File: src/rtl/car_game_pkg.sv
// Shared types and constants for the VGA car demo.
//   state_t : motion FSM states (IDLE, ACCEL, CRUISE, BRAKE)
//   cmd_t   : drive command decoded from the debounced buttons
//   Screen geometry (H_ACTIVE, V_ACTIVE, CAR_W) and datapath widths (X_W, SPD_W).
package car_game_pkg;

    localparam int H_ACTIVE = 640;
    localparam int V_ACTIVE = 480;
    localparam int CAR_W    = 50;

    localparam int X_W   = 10;
    localparam int SPD_W = 4;

    typedef enum logic [1:0] {
        IDLE   = 2'd0,
        ACCEL  = 2'd1,
        CRUISE = 2'd2,
        BRAKE  = 2'd3
    } state_t;

    typedef enum logic [1:0] {
        NONE  = 2'd0,
        LEFT  = 2'd1,
        RIGHT = 2'd2
    } cmd_t;

    // Both buttons held cancel each other out, exactly like no button.
    function automatic cmd_t decode_cmd(input logic left, input logic right);
        cmd_t c;
        case ({left, right})
            2'b10:   c = LEFT;
            2'b01:   c = RIGHT;
            default: c = NONE;
        endcase
        return c;
    endfunction

endpackage

File: src/rtl/btn_debounce.sv
// Button conditioner: 2-flop synchroniser followed by a frame-sampled
// debounce counter.
//   clk, rst_n   : pixel clock, asynchronous active-low reset
//   frame_start  : one-cycle pulse per frame; the only time the button is sampled
//   btn_raw      : asynchronous raw button
//   level        : debounced button level
module btn_debounce #(
    parameter int DEBOUNCE_FRAMES = 2
) (
    input  logic clk,
    input  logic rst_n,
    input  logic frame_start,
    input  logic btn_raw,
    output logic level
);

    localparam logic [2:0] CNT_LAST = 3'(DEBOUNCE_FRAMES - 1);

    logic [1:0] sync_q;
    logic [2:0] cnt;

    // cnt counts consecutive frame samples that disagree with the current
    // level; the level flips on the sample that completes the run.
    always_ff @(posedge clk or negedge rst_n) begin
        if (!rst_n) begin
            sync_q <= '0;
            cnt    <= '0;
            level  <= 1'b0;
        end else begin
            sync_q <= {sync_q[0], btn_raw};
            if (frame_start) begin
                if (sync_q[1] != level) begin
                    if (cnt == CNT_LAST) begin
                        level <= ~level;
                        cnt   <= '0;
                    end else begin
                        cnt <= cnt + 3'd1;
                    end
                end else begin
                    cnt <= '0;
                end
            end
        end
    end

endmodule

File: src/rtl/car_motion_ctrl.sv
// Frame-synchronous motion controller for the player car.
// Debounces the left/right buttons, runs an accelerate/cruise/brake FSM and
// advances the car position once per frame (on the frame_start edge, during
// vertical blanking) so the renderer never sees a mid-frame change.
//   clk, rst_n     : pixel clock, asynchronous active-low reset
//   frame_start    : one-cycle pulse at start of vertical blanking
//   btn_left/right : raw asynchronous buttons
//   car_x          : car left edge in pixels, always within [0, X_MAX]
//   speed, dir     : pixels per frame, 1 = right / 0 = left
//   moving         : speed != 0
//   at_left_edge   : car_x == 0
//   at_right_edge  : car_x == X_MAX
module car_motion_ctrl
    import car_game_pkg::*;
#(
    parameter int X_MAX           = H_ACTIVE - CAR_W,
    parameter int X_RESET         = 0,
    parameter int MAX_SPEED       = 8,
    parameter int ACCEL_FRAMES    = 4,
    parameter int DEBOUNCE_FRAMES = 2
) (
    input  logic             clk,
    input  logic             rst_n,
    input  logic             frame_start,
    input  logic             btn_left,
    input  logic             btn_right,
    output logic [X_W-1:0]   car_x,
    output logic [SPD_W-1:0] speed,
    output logic             dir,
    output logic             moving,
    output logic             at_left_edge,
    output logic             at_right_edge
);

    localparam logic [X_W:0]     X_MAX_EXT = (X_W + 1)'(X_MAX);
    localparam logic [X_W-1:0]   X_MAX_V   = X_W'(X_MAX);
    localparam logic [X_W-1:0]   X_RESET_V = X_W'(X_RESET);
    localparam logic [SPD_W-1:0] MAX_SPD_V = SPD_W'(MAX_SPEED);
    localparam logic [SPD_W-1:0] SPD_ONE   = SPD_W'(1);
    localparam logic [3:0]       ACC_LAST  = 4'(ACCEL_FRAMES - 1);

    logic             lvl_left;
    logic             lvl_right;
    cmd_t             cmd;
    logic             cmd_match;
    state_t           state;
    logic [3:0]       acc_cnt;
    logic [SPD_W-1:0] spd_inc;
    logic [X_W-1:0]   spd_x;
    logic [X_W:0]     x_plus;
    logic             hit_right;
    logic             hit_left;
    logic             wall_hit;
    logic [X_W-1:0]   x_next;

    btn_debounce #(.DEBOUNCE_FRAMES(DEBOUNCE_FRAMES)) u_deb_left (
        .clk         (clk),
        .rst_n       (rst_n),
        .frame_start (frame_start),
        .btn_raw     (btn_left),
        .level       (lvl_left)
    );

    btn_debounce #(.DEBOUNCE_FRAMES(DEBOUNCE_FRAMES)) u_deb_right (
        .clk         (clk),
        .rst_n       (rst_n),
        .frame_start (frame_start),
        .btn_raw     (btn_right),
        .level       (lvl_right)
    );

    // Command comes from the levels registered at the previous frame.
    assign cmd       = decode_cmd(lvl_left, lvl_right);
    assign cmd_match = ((cmd == RIGHT) && dir) || ((cmd == LEFT) && !dir);
    assign spd_inc   = speed + SPD_ONE;

    // Position update uses the speed held before this edge. The sum is one
    // bit wider so the right-wall test cannot wrap.
    assign spd_x     = {{(X_W - SPD_W){1'b0}}, speed};
    assign x_plus    = {1'b0, car_x} + {1'b0, spd_x};
    assign hit_right = dir  && moving && (x_plus >= X_MAX_EXT);
    assign hit_left  = !dir && moving && (car_x <= spd_x);
    assign wall_hit  = hit_right || hit_left;

    always_comb begin
        x_next = car_x;
        if (hit_right) begin
            x_next = X_MAX_V;
        end else if (hit_left) begin
            x_next = '0;
        end else if (moving) begin
            x_next = dir ? x_plus[X_W-1:0] : (car_x - spd_x);
        end
    end

    // Everything advances only on the edge that samples frame_start; a wall
    // hit takes priority over whatever the FSM would do on that edge.
    always_ff @(posedge clk or negedge rst_n) begin
        if (!rst_n) begin
            state   <= IDLE;
            speed   <= '0;
            dir     <= 1'b1;
            acc_cnt <= '0;
            car_x   <= X_RESET_V;
        end else if (frame_start) begin
            car_x <= x_next;
            if (wall_hit) begin
                state   <= IDLE;
                speed   <= '0;
                acc_cnt <= '0;
            end else begin
                case (state)
                    IDLE: begin
                        if (cmd != NONE) begin
                            dir     <= (cmd == RIGHT);
                            speed   <= SPD_ONE;
                            acc_cnt <= '0;
                            state   <= (MAX_SPD_V == SPD_ONE) ? CRUISE : ACCEL;
                        end
                    end
                    ACCEL: begin
                        if (!cmd_match) begin
                            state <= BRAKE;
                        end else if (acc_cnt == ACC_LAST) begin
                            acc_cnt <= '0;
                            speed   <= spd_inc;
                            if (spd_inc == MAX_SPD_V) begin
                                state <= CRUISE;
                            end
                        end else begin
                            acc_cnt <= acc_cnt + 4'd1;
                        end
                    end
                    CRUISE: begin
                        if (!cmd_match) begin
                            state <= BRAKE;
                        end
                    end
                    BRAKE: begin
                        // Re-pressing the current direction resumes
                        // acceleration from the speed already reached.
                        if (cmd_match) begin
                            state   <= ACCEL;
                            acc_cnt <= '0;
                        end else if (speed <= SPD_ONE) begin
                            speed <= '0;
                            state <= IDLE;
                        end else begin
                            speed <= speed - SPD_ONE;
                        end
                    end
                    default: state <= IDLE;
                endcase
            end
        end
    end

    assign moving        = (speed != '0);
    assign at_left_edge  = (car_x == '0);
    assign at_right_edge = (car_x == X_MAX_V);

endmodule

File: config.mk
export PLATFORM = asap7
export DESIGN_NAME = car_motion_ctrl
export DESIGN_NICKNAME = d
export VERILOG_FILES = /design/src/rtl/car_game_pkg.sv /design/src/rtl/btn_debounce.sv /design/src/rtl/car_motion_ctrl.sv
export SDC_FILE = /design/constraint.sdc
export NUM_CORES = 1
export LEC_CHECK = 0
export BUFFER_PORTS_ARGS = -buffer_cell BUFx2_ASAP7_75t_R
export CORE_MARGIN = 1
export CORE_UTILIZATION = 40
export CORNER = TC
export DETAILED_ROUTE_END_ITERATION = 10
export GPL_TIMING_DRIVEN = 0
export PLACE_DENSITY_LB_ADDON = 0.05
export SETUP_SLACK_MARGIN = 15.0
export SLEW_MARGIN = 5
export SYNTH_ARGS = -nofsm -noshare
export SYNTH_HDL_FRONTEND = slang
export SYNTH_SLANG_ARGS = --single-unit
File: constraint.sdc
# times in ps, capacitances in fF
create_clock -name clk -period 535 [get_ports clk]
set_input_delay 80.25 -clock clk [delete_from_list [all_inputs] [get_ports clk]]
set_output_delay 80.25 -clock clk [all_outputs]
set_load 2 [all_outputs]
Word level (Yosys, flattened, before mapping):

Index checks and enable logic that the tools add are counted.

* flip-flop bits (word level): 33
* output and inout port bits: 18

* $add $sub $neg: 7
* order comparisons: 3
* eq/ne operators: 23
* muxes and demuxes: 31
* bitwise logic cells: 3
* reduce and logical (&&, ||, !) cells: 22

Operators by type and width (number)
* 2-to-1 mux 4 bit: 11
* 2-to-1 mux 10 bit: 4
* case mux 4 bit (3 select lines): 2
* != test 3 bit, second input constant: 6
* 2-to-1 mux 2 bit: 8
* 2-to-1 mux 3 bit: 4
* != test 4 bit, second input constant: 3
* AND reduction 6 bit: 2
* adder 10 x 4 -> 11 bit: 1
* greater-or-equal comparator 11 x 10 -> 1 bit, second input constant: 1
* equality test 10 bit, second input constant: 1
* <= comparator 10 x 4 -> 1 bit: 1
* logical NOT 10 bit: 1
* subtractor 10 x 4 -> 10 bit: 1
* adder 4 x 1 -> 4 bit, second input constant: 2
* equality test 2 bit, second input constant: 4
* case mux 2 bit (4 select lines): 1
* nonzero test 4 bit: 2
* adder 3 x 1 -> 3 bit, second input constant: 2
* equality test 2 x 1 -> 1 bit, second input constant: 3
* equality test 3 x 1 -> 1 bit, second input constant: 2
* logical AND 1 bit: 6
* AND reduction 3 bit: 2
* AND reduction 5 bit: 1
* 14 further kinds: 18

Logic depth before layout (Yosys ltp):

Gate-level depths: netlist of run 1.

* word-level depth: 8
* gate-level depth with buffers: 13
* mapped depth without buffers: 11

Hierarchy:

From an unflattened synthesis of run 1, not the netlist that was laid out.

* cells, all modules: 309
* area, all modules: 40.707 um2

Modules (own cells, without submodules)
* car_motion_ctrl: times used 1, cells each 259, area an instance 32.601 um2, seq. area each 7.961 um2
* btn_debounce: times used 2, cells each 25, area an instance 4.053 um2, seq. area each 2.274 um2

Worst setup path after synthesis of run 1:

Ideal clock, no wire load.

* kind: register to register
* start point: reg speed[0]
* end point: reg acc_cnt[3]
* arrival time: 447.2 ps
* data required time: 516.5 ps
* setup slack: 69.3 ps
* stages on the path, launching flop included: 13
* path through: DFFASRHQNx1 > BUFx2 > OR2x4 > FAx1 > INVx1 > MAJx2 > MAJx2 > OR5x1 > AO211x2 > BUFx6f > AOI21x1 > AND5x1 > OR3x2

* longest elaborated chain between the ends: 6

RTL lines
* start: declaration: line car_motion_ctrl.sv:28 `output logic [SPD_W-1:0] speed,`
* start signal: assignment: line car_motion_ctrl.sv:126 `speed <= spd_inc;`
* start signal: assignment: line car_motion_ctrl.sv:149 `speed <= speed - SPD_ONE;`
* adder 10 x 4 -> 11 bit or nonzero test 4 bit (tied branches): line car_motion_ctrl.sv:80, car_motion_ctrl.sv:158
* greater-or-equal comparator 11 x 10 -> 1 bit, or another cell as far along: line car_motion_ctrl.sv:81 `assign hit_right = dir && moving && (x_plus >= X_MAX_EXT);`
* logical AND 1 bit (on tied branches): line car_motion_ctrl.sv:81, car_motion_ctrl.sv:82
* logical OR 1 bit (*): line car_motion_ctrl.sv:83 `assign wall_hit = hit_right || hit_left;`
* != test 3 bit (no line) or nonzero test 4 bit (tied branches)
* AND reduction 5 bit (no line)
* end signal: assignment: line car_motion_ctrl.sv:131 `acc_cnt <= acc_cnt + 4'd1;`
* end: declaration: line car_motion_ctrl.sv:47 `logic [3:0] acc_cnt;`

Every way passes the cells marked *; elsewhere a longest branch is shown, timed or not.
A chain may end at the register's enable or synchronous reset.

Worst setup path in the final report of run 1:

Ends and elaborated chain as after synthesis.

==> results.yml, run 1 <==
floorplan:
  rows: 35
  io_pins: 23
  dieWidth_microns: 11.8
  fp.dieH_microns: 11.8
  core_area_sq_um: 91.9
  die_area_sq_um: 139
  start_util_pct: 41.6
routing:
  dr_wl_m4_microns: 53
  vias: 2876
  m3WireLength_microns: 398
  viasPerCell: 6.74
  drc: 0
  drt-m2-wl_microns: 306
  drt_iter0_markers: 60
  routed_wl_microns: 776
  first_pass_iters: 4
  wl_per_cell_microns: 1.82
  antenna_left: 0
placed_design:
  pre_cts_ws_ps: 40.7
  place.gp.congestion: 0.549
  postPlaceCellArea_sq_um: 43.3
  dp_cells: 420
  portBuffers: 22
  dp_hpwl_microns: 584
cts:
  cts.sinks: 33
  cts_tree: "built"
  cts_made_buffers: 5
  cts.clk_slew.worst_paths_ps: 33
  cts_hold_buffers: 0
  cts.repair.resized: 0
  clkLatencyLatePin_ps: 53
  htreeDepth: 2
  postCtsSetupBuffers: 0
  cts-root-buf: "BUFx2"
  cts.path.max_buffers: 2
timing:
  slew_headroom_pct: 53.0
  final_hold_viol_count: 0
  final.setup.tns_ps: 0
  setup-violations-final: 0
  slew_violations: 0
  grt_setup_unrepaired: "false"
  fin_hold_ws_ps: 24.3
  min_period_ps: 499
  skew_ps: 5.80
  worstMarginPinSlew_ps: 150
  setup_slack_ps: 35.6
  timing.fmax_mhz: 2000
  fin_crit_sh_pct: 93.3
power_and_ir_drop:
  ir_drop_mv: 2.90
  pwr-share-comb_pct: 69.6
  internal-power_mw: 0.279
  p_sw_share_pct: 47.9
  p_leak_nw: 33.0
  p_seq_share_pct: 22.5
  power_mw: 0.536
  clkPwrFrac_pct: 7.9
  p_sw_mw: 0.257
  power_density_nw_per_um2: 12200
grt:
  grt_pass1_wl_mm: 1.26
  grt_pass1_vias: 2596
  grt_max_degree: 34
  grt_overflow: 0
  grt_usage_pct: 7.06
logic_synthesis:
  ys_seq_elements: 33
  synthTopCellsByArea: "DFFASRHQNx1 33%, OAI21x1 5.5%, AO21x1 4.8%"
  yosysMostFrequentCell: "INVx1"
  syn-cell-area_sq_um: 38.2
  avgSynthCellArea_sq_um: 0.129
  yosys_warnings: 1
  synth_cell_types: 37
  synth_flop_cell: "DFFASRHQNx1"
  synth_top_area_share_pct: 32.7
  yosysTopAreaCell: "DFFASRHQNx1"
  synth-async-reset-ratio_pct: 100
  synth_seq_area_share_pct: 32.7
  netlist_top_cells_count: "37 x INVx1, 33 x DFFASRHQNx1, 21 x AO21x1, 18 x OAI21x1"
  synthesis.instances: 296
layout:
  fillerInstances: 508
  fin_nets: 365
  antenna_cells: 0
  area_growth_pct: 14.8
  final_cells: 427
  finalInstanceArea_sq_um: 43.9
  fin_util_pct: 47.8
  drive_above_1_share_pct: 30.8
job:
  drv_cap: 0
status:
  status: "completed"
critical_path:
  critPathKind: "flip-flop to flip-flop"
  path_max_fanout: 10
  setup.worst_path.start_class: "flip-flop"
  arrival_ps: 540
  crit_path_end_kind: "flip-flop"
  cp.required_ps: 575
min_path:
  hold_path.class: "input pin to flip-flop"
[area by class of cell]
cell class	instances	area, sq um	share of cell area [%]
Sequential cell	33	12.5	28.5
Tie cell	33	1.44	3.29
Multi-Input combinational cell	206	22.5	51.1
Clock buffer	6	0.539	1.23
Inverter	38	1.68	3.82
Buffer	18	1.56	3.55
Clock inverter	1	0.0875	0.199
Tap cell	70	2.04	4.65
Timing Repair Buffer	22	1.60	3.65
[layout by cell type, fill, tap and decap left out, types with 4 or more instances in the layout]
cell type	synthesis	final
AND2x2	9	9
XNOR2x2	10	10
BUFx3	4	4
OA211x2	7	7
NOR2x1	8	8
MAJx2	4	4
DFFASRHQNx1	33	33
AO22x1	5	5
AND4x1	13	13
BUFx2	11	38
AOI21x1	12	12
AO21x1	21	21
INVx1	37	37
AND3x1	13	13
NAND2x1	15	15
OAI21x1	18	18
XOR2x2	5	5
OA21x2	17	17
OR3x1	17	17
AO32x1	4	4
TIEHIx1	1	33
[per-layer routing]
layer  up-vias  share of wire (%)  GRT usage (%)
M1        1122                  -              -
M2        1625                 39           16.1
M3         110                 51           14.6
M4          19                6.8           1.87
M5           0                2.1           1.75
M6           0                  0              0
M7           -                  0              0
[cell families after synthesis]
group | share of synthesized area (%)
flops | 32.7
xor+xnor | 6.29
buf+inv | 8.46
simple gates | 23.0
fa+ha+maj | 2.97
compound gates | 26.5
other cells | 0.114
[worst max-delay path, cell delays in order (launching register included)]
cell and delay [ps]:
DFFASRHQNx1 80, BUFx2 43, OR2x4 39, FAx1 30, INVx1 18, MAJx2 31
MAJx2 36, OR5x1 55, AO211x2 30, BUFx6f 23, AOI21x1 33, AND5x1 47
OR3x2 19
[state kept, by name (all words and copies together), names as in the netlist, 2 cells and up]
register            flops
acc_cnt                 4
car_x                  10
speed                   4
state                   2
u_deb_left.cnt          3
u_deb_left.sync_q       2
u_deb_right.cnt         3
u_deb_right.sync_q      2
[final timing paths]
kind / start / end / slack [ps] / cells past startpoint
min: btn_right / u_deb_right.sync_q[0] / 24 / 1
max reg2reg: speed[0] / acc_cnt[3] / 36 / 12
min reg2reg: u_deb_left.sync_q[0] / u_deb_left.sync_q[1] / 46 / 1
min in group asynchronous: rst_n / acc_cnt[1] / 50 / 1
max: speed[0] / acc_cnt[3] / 36 / 12
max in group asynchronous: rst_n / dir / 416 / 1
[power groups by stage]
stage	combinational (mW)	clock, mW	sequential (mW)
after floorplan	0.321	0	0.118
after global placement	0.372	0	0.123
after detailed placement	0.372	0	0.123
after CTS	0.374	0.0439	0.120
after global routing	0.390	0.0458	0.122
final	0.373	0.0426	0.120
No activity file was read; power rests on OpenSTA's default activity.
==> run 2, diff against run 1 <==
PLACE_DENSITY = 0.63   (was default)
PLACE_DENSITY_LB_ADDON = default   (was 0.05)
==> run 2 against run 1 <==
Largest cell class unchanged; register-to-register slack is essentially flat; utilization unchanged; power barely moved; sequential power is essentially flat; non-clock buffer count unchanged; global-route usage is 0.20 points lower; critical path depth unchanged.
==> results.yml, run 2 (synthesis gave the netlist of run 1 again) <==
layout:
  finalInstanceArea_sq_um: 43.9
  layout.cells.most_common: "BUFx2"
  regMostFlops: "car_x"
  fin_nets: 365
  drive_above_1_share_pct: 31.0
  largest_reg_flops: 10
  reg.largest.list: "car_x x10, acc_cnt x4, speed x4"
  area_growth_pct: 14.8
  antenna_cells: 0
  layout_common_cells: "38 x BUFx2, 37 x INVx1, 33 x DFFASRHQNx1, 33 x TIEHIx1, 21 x AO21x1"
  final_cells: 428
routing:
  routed_wl_microns: 765
  first_pass_iters: 3
  viasPerCell: 6.83
  drt_iter0_markers: 37
  wl_per_cell_microns: 1.79
  drc: 0
  vias: 2924
  antenna_left: 0
timing:
  final_hold_viol_count: 0
  fin_crit_sh_pct: 93.6
  slew_headroom_pct: 53.2
  min_period_ps: 501
  final.setup.tns_ps: 0
  timing.fmax_mhz: 2000
  grt_setup_unrepaired: "false"
  slew_violations: 0
  setup-violations-final: 0
  skew_ps: 6.01
  worstMarginPinSlew_ps: 150
critical_path:
  arrival_ps: 544
  critPathKind: "flip-flop to flip-flop"
  crit_path_end_kind: "flip-flop"
  path_max_fanout: 10
  cp.required_ps: 578
  setup.worst_path.start_class: "flip-flop"
cts:
  cts.clk_slew.worst_paths_ps: 38
  cts.sinks: 33
  cts.path.max_buffers: 2
  cts_hold_buffers: 0
  cts_made_buffers: 5
  clkLatencyLatePin_ps: 54
  postCtsSetupBuffers: 0
  htreeDepth: 2
  cts_tree: "built"
  cts-root-buf: "BUFx2"
  cts.repair.resized: 0
grt:
  grt_pass1_vias: 2650
  grt_max_degree: 34
  grt_overflow: 0
  grt_usage_pct: 6.86
  grt_pass1_wl_mm: 1.23
status:
  status: "completed"
floorplan:
  io_pins: 23
  dieWidth_microns: 11.8
  fp.dieH_microns: 11.8
  core_area_sq_um: 91.9
  rows: 35
  start_util_pct: 41.6
  die_area_sq_um: 139
placed_design:
  dp_hpwl_microns: 574
  postPlaceCellArea_sq_um: 43.3
  portBuffers: 22
  place.gp.congestion: 0.557
  dp_cells: 420
power_and_ir_drop:
  ir_drop_mv: 3.81
  p_leak_nw: 32.9
  power_density_nw_per_um2: 12200
job:
  drv_cap: 0
min_path:
  hold_path.class: "input pin to flip-flop"
run 2: cell count changes in the layout (fill, tap and decap cells not counted):
cell | previous run | this run
INVx4 | 1 | 0
INVx6 | 0 | 1
BUFx8 | 1 | 0
INVx3 | 0 | 2
run 2: report_power, final:
group          internal, mW  leakage [nW]  total [mW]  switching (mW)
clock                0.0125         0.648      0.0421          0.0296
sequential           0.0927          5.52       0.120          0.0275
combinational         0.170          26.8       0.373           0.203
run 2: critical path, stage by stage, from the launching register on:
cell and delay [ps]:
DFFASRHQNx1 81, BUFx2 43, OR2x4 40, FAx1 31, INVx1 18, MAJx2 31
MAJx2 35, OR5x1 55, AO211x2 30, BUFx6f 23, AOI21x1 33, AND5x1 48
OR3x2 18
run 2: metrics by stage:
| stage | total power [mW] | hold slack, ps | worst slack (ps) | util (%) |
|---|---|---|---|---|
| final | 0.535 | 20.0 | 34.4 | 47.8 |
| after global routing | 0.558 | 13.9 | 23.2 | 47.8 |
| after CTS | 0.537 | 18.0 | 37.0 | 47.8 |
| after detailed placement | 0.494 | 47.7 | 42.2 | 47.1 |
| after global placement | 0.491 | 47.0 | 44.2 | 47.1 |
| after floorplan | 0.440 | 46.6 | 69.3 | - |
run 2: layout make-up:
class                           count  area (sq um)
Inverter                           38          1.68
Fill cell                         507          47.9
Clock buffer                        5         0.365
Sequential cell                    33          12.5
Clock inverter                      3         0.262
Multi-Input combinational cell    206          22.5
Tap cell                           70          2.04
Tie cell                           33          1.44
Buffer                             18          1.56
Timing Repair Buffer               22          1.60
run 2: path summary, 6_finish.rpt:
check | from | to | slack [ps] | cells past startpoint
worst max-delay path | speed[0] | acc_cnt[2] | 34 | 12
worst min-delay path | btn_right | u_deb_right.sync_q[0] | 20 | 1
worst max register to register | speed[0] | acc_cnt[2] | 34 | 12
worst min register to register | u_deb_right.sync_q[0] | u_deb_right.sync_q[1] | 45 | 1
max in group asynchronous | rst_n | dir | 421 | 1
min in group asynchronous | rst_n | car_x[5] | 46 | 1
run 2: routing by layer:
metal	GRT usage (%)	part of all wire, %	routed length [microns]	vias to the layer above
M2	15.4	39	299	1656
M4	1.67	6.7	51	15
M1	-	-	-	1122
M7	0	0	0	-
M6	0	0	0	0
M5	1.82	2.5	19	0
M3	14.4	52	394	131
==> run 3, diff against run 2 <==
CORE_MARGIN = 1.2   (was 1)
SYNTH_HIERARCHICAL = 1   (was default)
SYNTH_MINIMUM_KEEP_SIZE = 0   (was default)
==> run 3 against run 2 <==
Non-clock buffer count decreased by 2; cell count grew 3.0%; clock power rose by 25%; synthesized cell count rose by 4.4%; worst hold slack better by 0.75 ps; sequential power hardly changed; maximum frequency increased by 3.3%; wire length up 19%; via count up 12%.
==> results.yml, run 3 <==
timing:
  final.setup.tns_ps: 0
  setup-violations-final: 0
  skew_ps: 5.35
  final_hold_viol_count: 0
  slew_violations: 0
  slew_headroom_pct: 51.3
  worstMarginPinSlew_ps: 156
  fin_crit_sh_pct: 90.6
  min_period_ps: 484
  grt_setup_unrepaired: "false"
  timing.fmax_mhz: 2060
cts:
  cts.clk_slew.worst_paths_ps: 35
  cts_tree: "built"
  cts.repair.resized: 0
  cts_hold_buffers: 0
  clkLatencyLatePin_ps: 54
  htreeDepth: 2
  postCtsSetupBuffers: 0
  cts-root-buf: "BUFx2"
  cts.sinks: 33
  cts_made_buffers: 5
  cts.path.max_buffers: 2
layout:
  final_cells: 441
  fin_nets: 376
  layout_common_cells: "34 x INVx1, 33 x BUFx2, 33 x DFFASRHQNx1, 33 x TIEHIx1, 20 x AO21x1"
  antenna_cells: 0
  reg.largest.list: "car_x x10, acc_cnt x4, speed x4"
  drive_above_1_share_pct: 35.5
  regMostFlops: "car_x"
  largest_reg_flops: 10
  layout.cells.most_common: "INVx1"
  area_growth_pct: 14.4
routing:
  routed_wl_microns: 908
  vias: 3288
  drc: 0
  drt_iter0_markers: 109
  viasPerCell: 7.46
  antenna_left: 0
  wl_per_cell_microns: 2.06
  first_pass_iters: 4
power_and_ir_drop:
  p_leak_nw: 34.2
  power_density_nw_per_um2: 12900
  ir_drop_mv: 4.20
logic_synthesis:
  ys_seq_elements: 33
  avgSynthCellArea_sq_um: 0.132
  syn-cell-area_sq_um: 40.7
  synth_seq_area_share_pct: 30.7
  yosysMostFrequentCell: "INVx1"
  synth-async-reset-ratio_pct: 100
  synth_flop_cell: "DFFASRHQNx1"
  netlist_top_cells_count: "34 x INVx1, 33 x DFFASRHQNx1, 20 x AO21x1, 19 x AND3x1, 14 x AND2x2"
  synth_top_area_share_pct: 30.7
  yosysTopAreaCell: "DFFASRHQNx1"
  synthTopCellsByArea: "DFFASRHQNx1 31%, AO21x1 4.3%, AND3x1 4.1%"
  yosys_warnings: 34
  synth_cell_types: 45
  synthesis.instances: 309
critical_path:
  crit_path_end_kind: "flip-flop"
  arrival_ps: 522
  critPathKind: "flip-flop to flip-flop"
  path_max_fanout: 10
  cp.required_ps: 573
  rrSetupSlack_ps: 51
  rr_worst_depth: 12
  setup.worst_path.start_class: "flip-flop"
grt:
  grt_pass1_wl_mm: 1.45
  grt_overflow: 0
  grt_pass1_vias: 2850
  grt_usage_pct: 7.28
  grt_max_degree: 34
floorplan:
  dieWidth_microns: 12.5
  rows: 36
  fp.dieH_microns: 12.5
  core_area_sq_um: 97.6
  io_pins: 23
  die_area_sq_um: 156
  start_util_pct: 41.7
placed_design:
  portBuffers: 22
  place.gp.congestion: 0.581
  dp_cells: 433
  dp_hpwl_microns: 671
job:
  drv_cap: 0
min_path:
  hold_path.class: "input pin to flip-flop"
  min_path_cells: 1
status:
  status: "completed"
-- run 3: cells by family (layout without fill, tap and decap cells) --
kind of cell | count (synthesis) | in the layout | share of synthesized area (%)
other | 3 | 33 | 0.322
buffers and inverters | 58 | 88 | 8.99
AO/OA/AOI/OAI | 105 | 105 | 31.3
XOR/XNOR | 14 | 14 | 5.59
flip-flops | 33 | 33 | 30.7
adder cells (fa/ha/maj) | 5 | 5 | 2.15
AND/OR/NAND/NOR | 91 | 91 | 20.9
-- run 3: layout make-up --
type,count,area (sq um)
tap,72,2.10
clock inverter,1,0.0875
timing repair buffer,22,1.60
tie,33,1.44
clock buffer,7,0.773
fill,555,51.0
multi-input combinational,215,24.4
inverter,42,2.03
buffer,16,1.63
sequential,33,12.5
-- run 3: path summary, 6_finish.rpt --
path                                      start                    end
min in group asynchronous                 rst_n               car_x[4]
hold / removal                        btn_right  u_deb_right/sync_q[0]
max in group asynchronous                 rst_n                    dir
setup / recovery                       speed[0]               speed[1]
hold reg to reg            u_deb_left/sync_q[0]   u_deb_left/sync_q[1]
setup reg to reg                       speed[0]               speed[1]
-- run 3: per-layer routing --
metal | wire [microns] | share of wire, % | GRT usage (%)
M7 | 0 | 0 | 0
M6 | 0 | 0 | 0
M5 | 25 | 2.8 | 1.85
M4 | 74 | 8.1 | 1.28
M3 | 435 | 48 | 14.1
M2 | 373 | 41 | 18.1
-- run 3: where the power goes --
group          switching, mW  internal, mW  total [mW]
clock network         0.0265        0.0260      0.0525
registers             0.0264        0.0936       0.120
logic                  0.229         0.200       0.430
-- run 3: metrics by stage --
stage	power (mW)	hold WS (ps)	utilization, %	setup WS (ps)	instance area [sq um]
after floorplan	0.485	46.6	-	94.0	42.0
after global placement	0.546	47.5	46.8	61.5	45.7
after CTS	0.601	19.6	47.7	52.5	46.6
after detailed placement	0.548	47.6	46.8	59.6	45.7
after global routing	0.626	15.9	47.7	33.7	46.6
final	0.602	20.8	47.7	50.5	46.6
-- run 3: critical path, stage by stage, from the launching register on --
cell and delay [ps]:
DFFASRHQNx1 74, BUFx6f 29, OR2x2 26, FAx1 36, INVx1 24, AO21x1 37
AO211x2 32, OR4x2 49, AOI22x1 41, OA21x2 40, BUFx6f 23, AND4x1 32
AO21x2 22
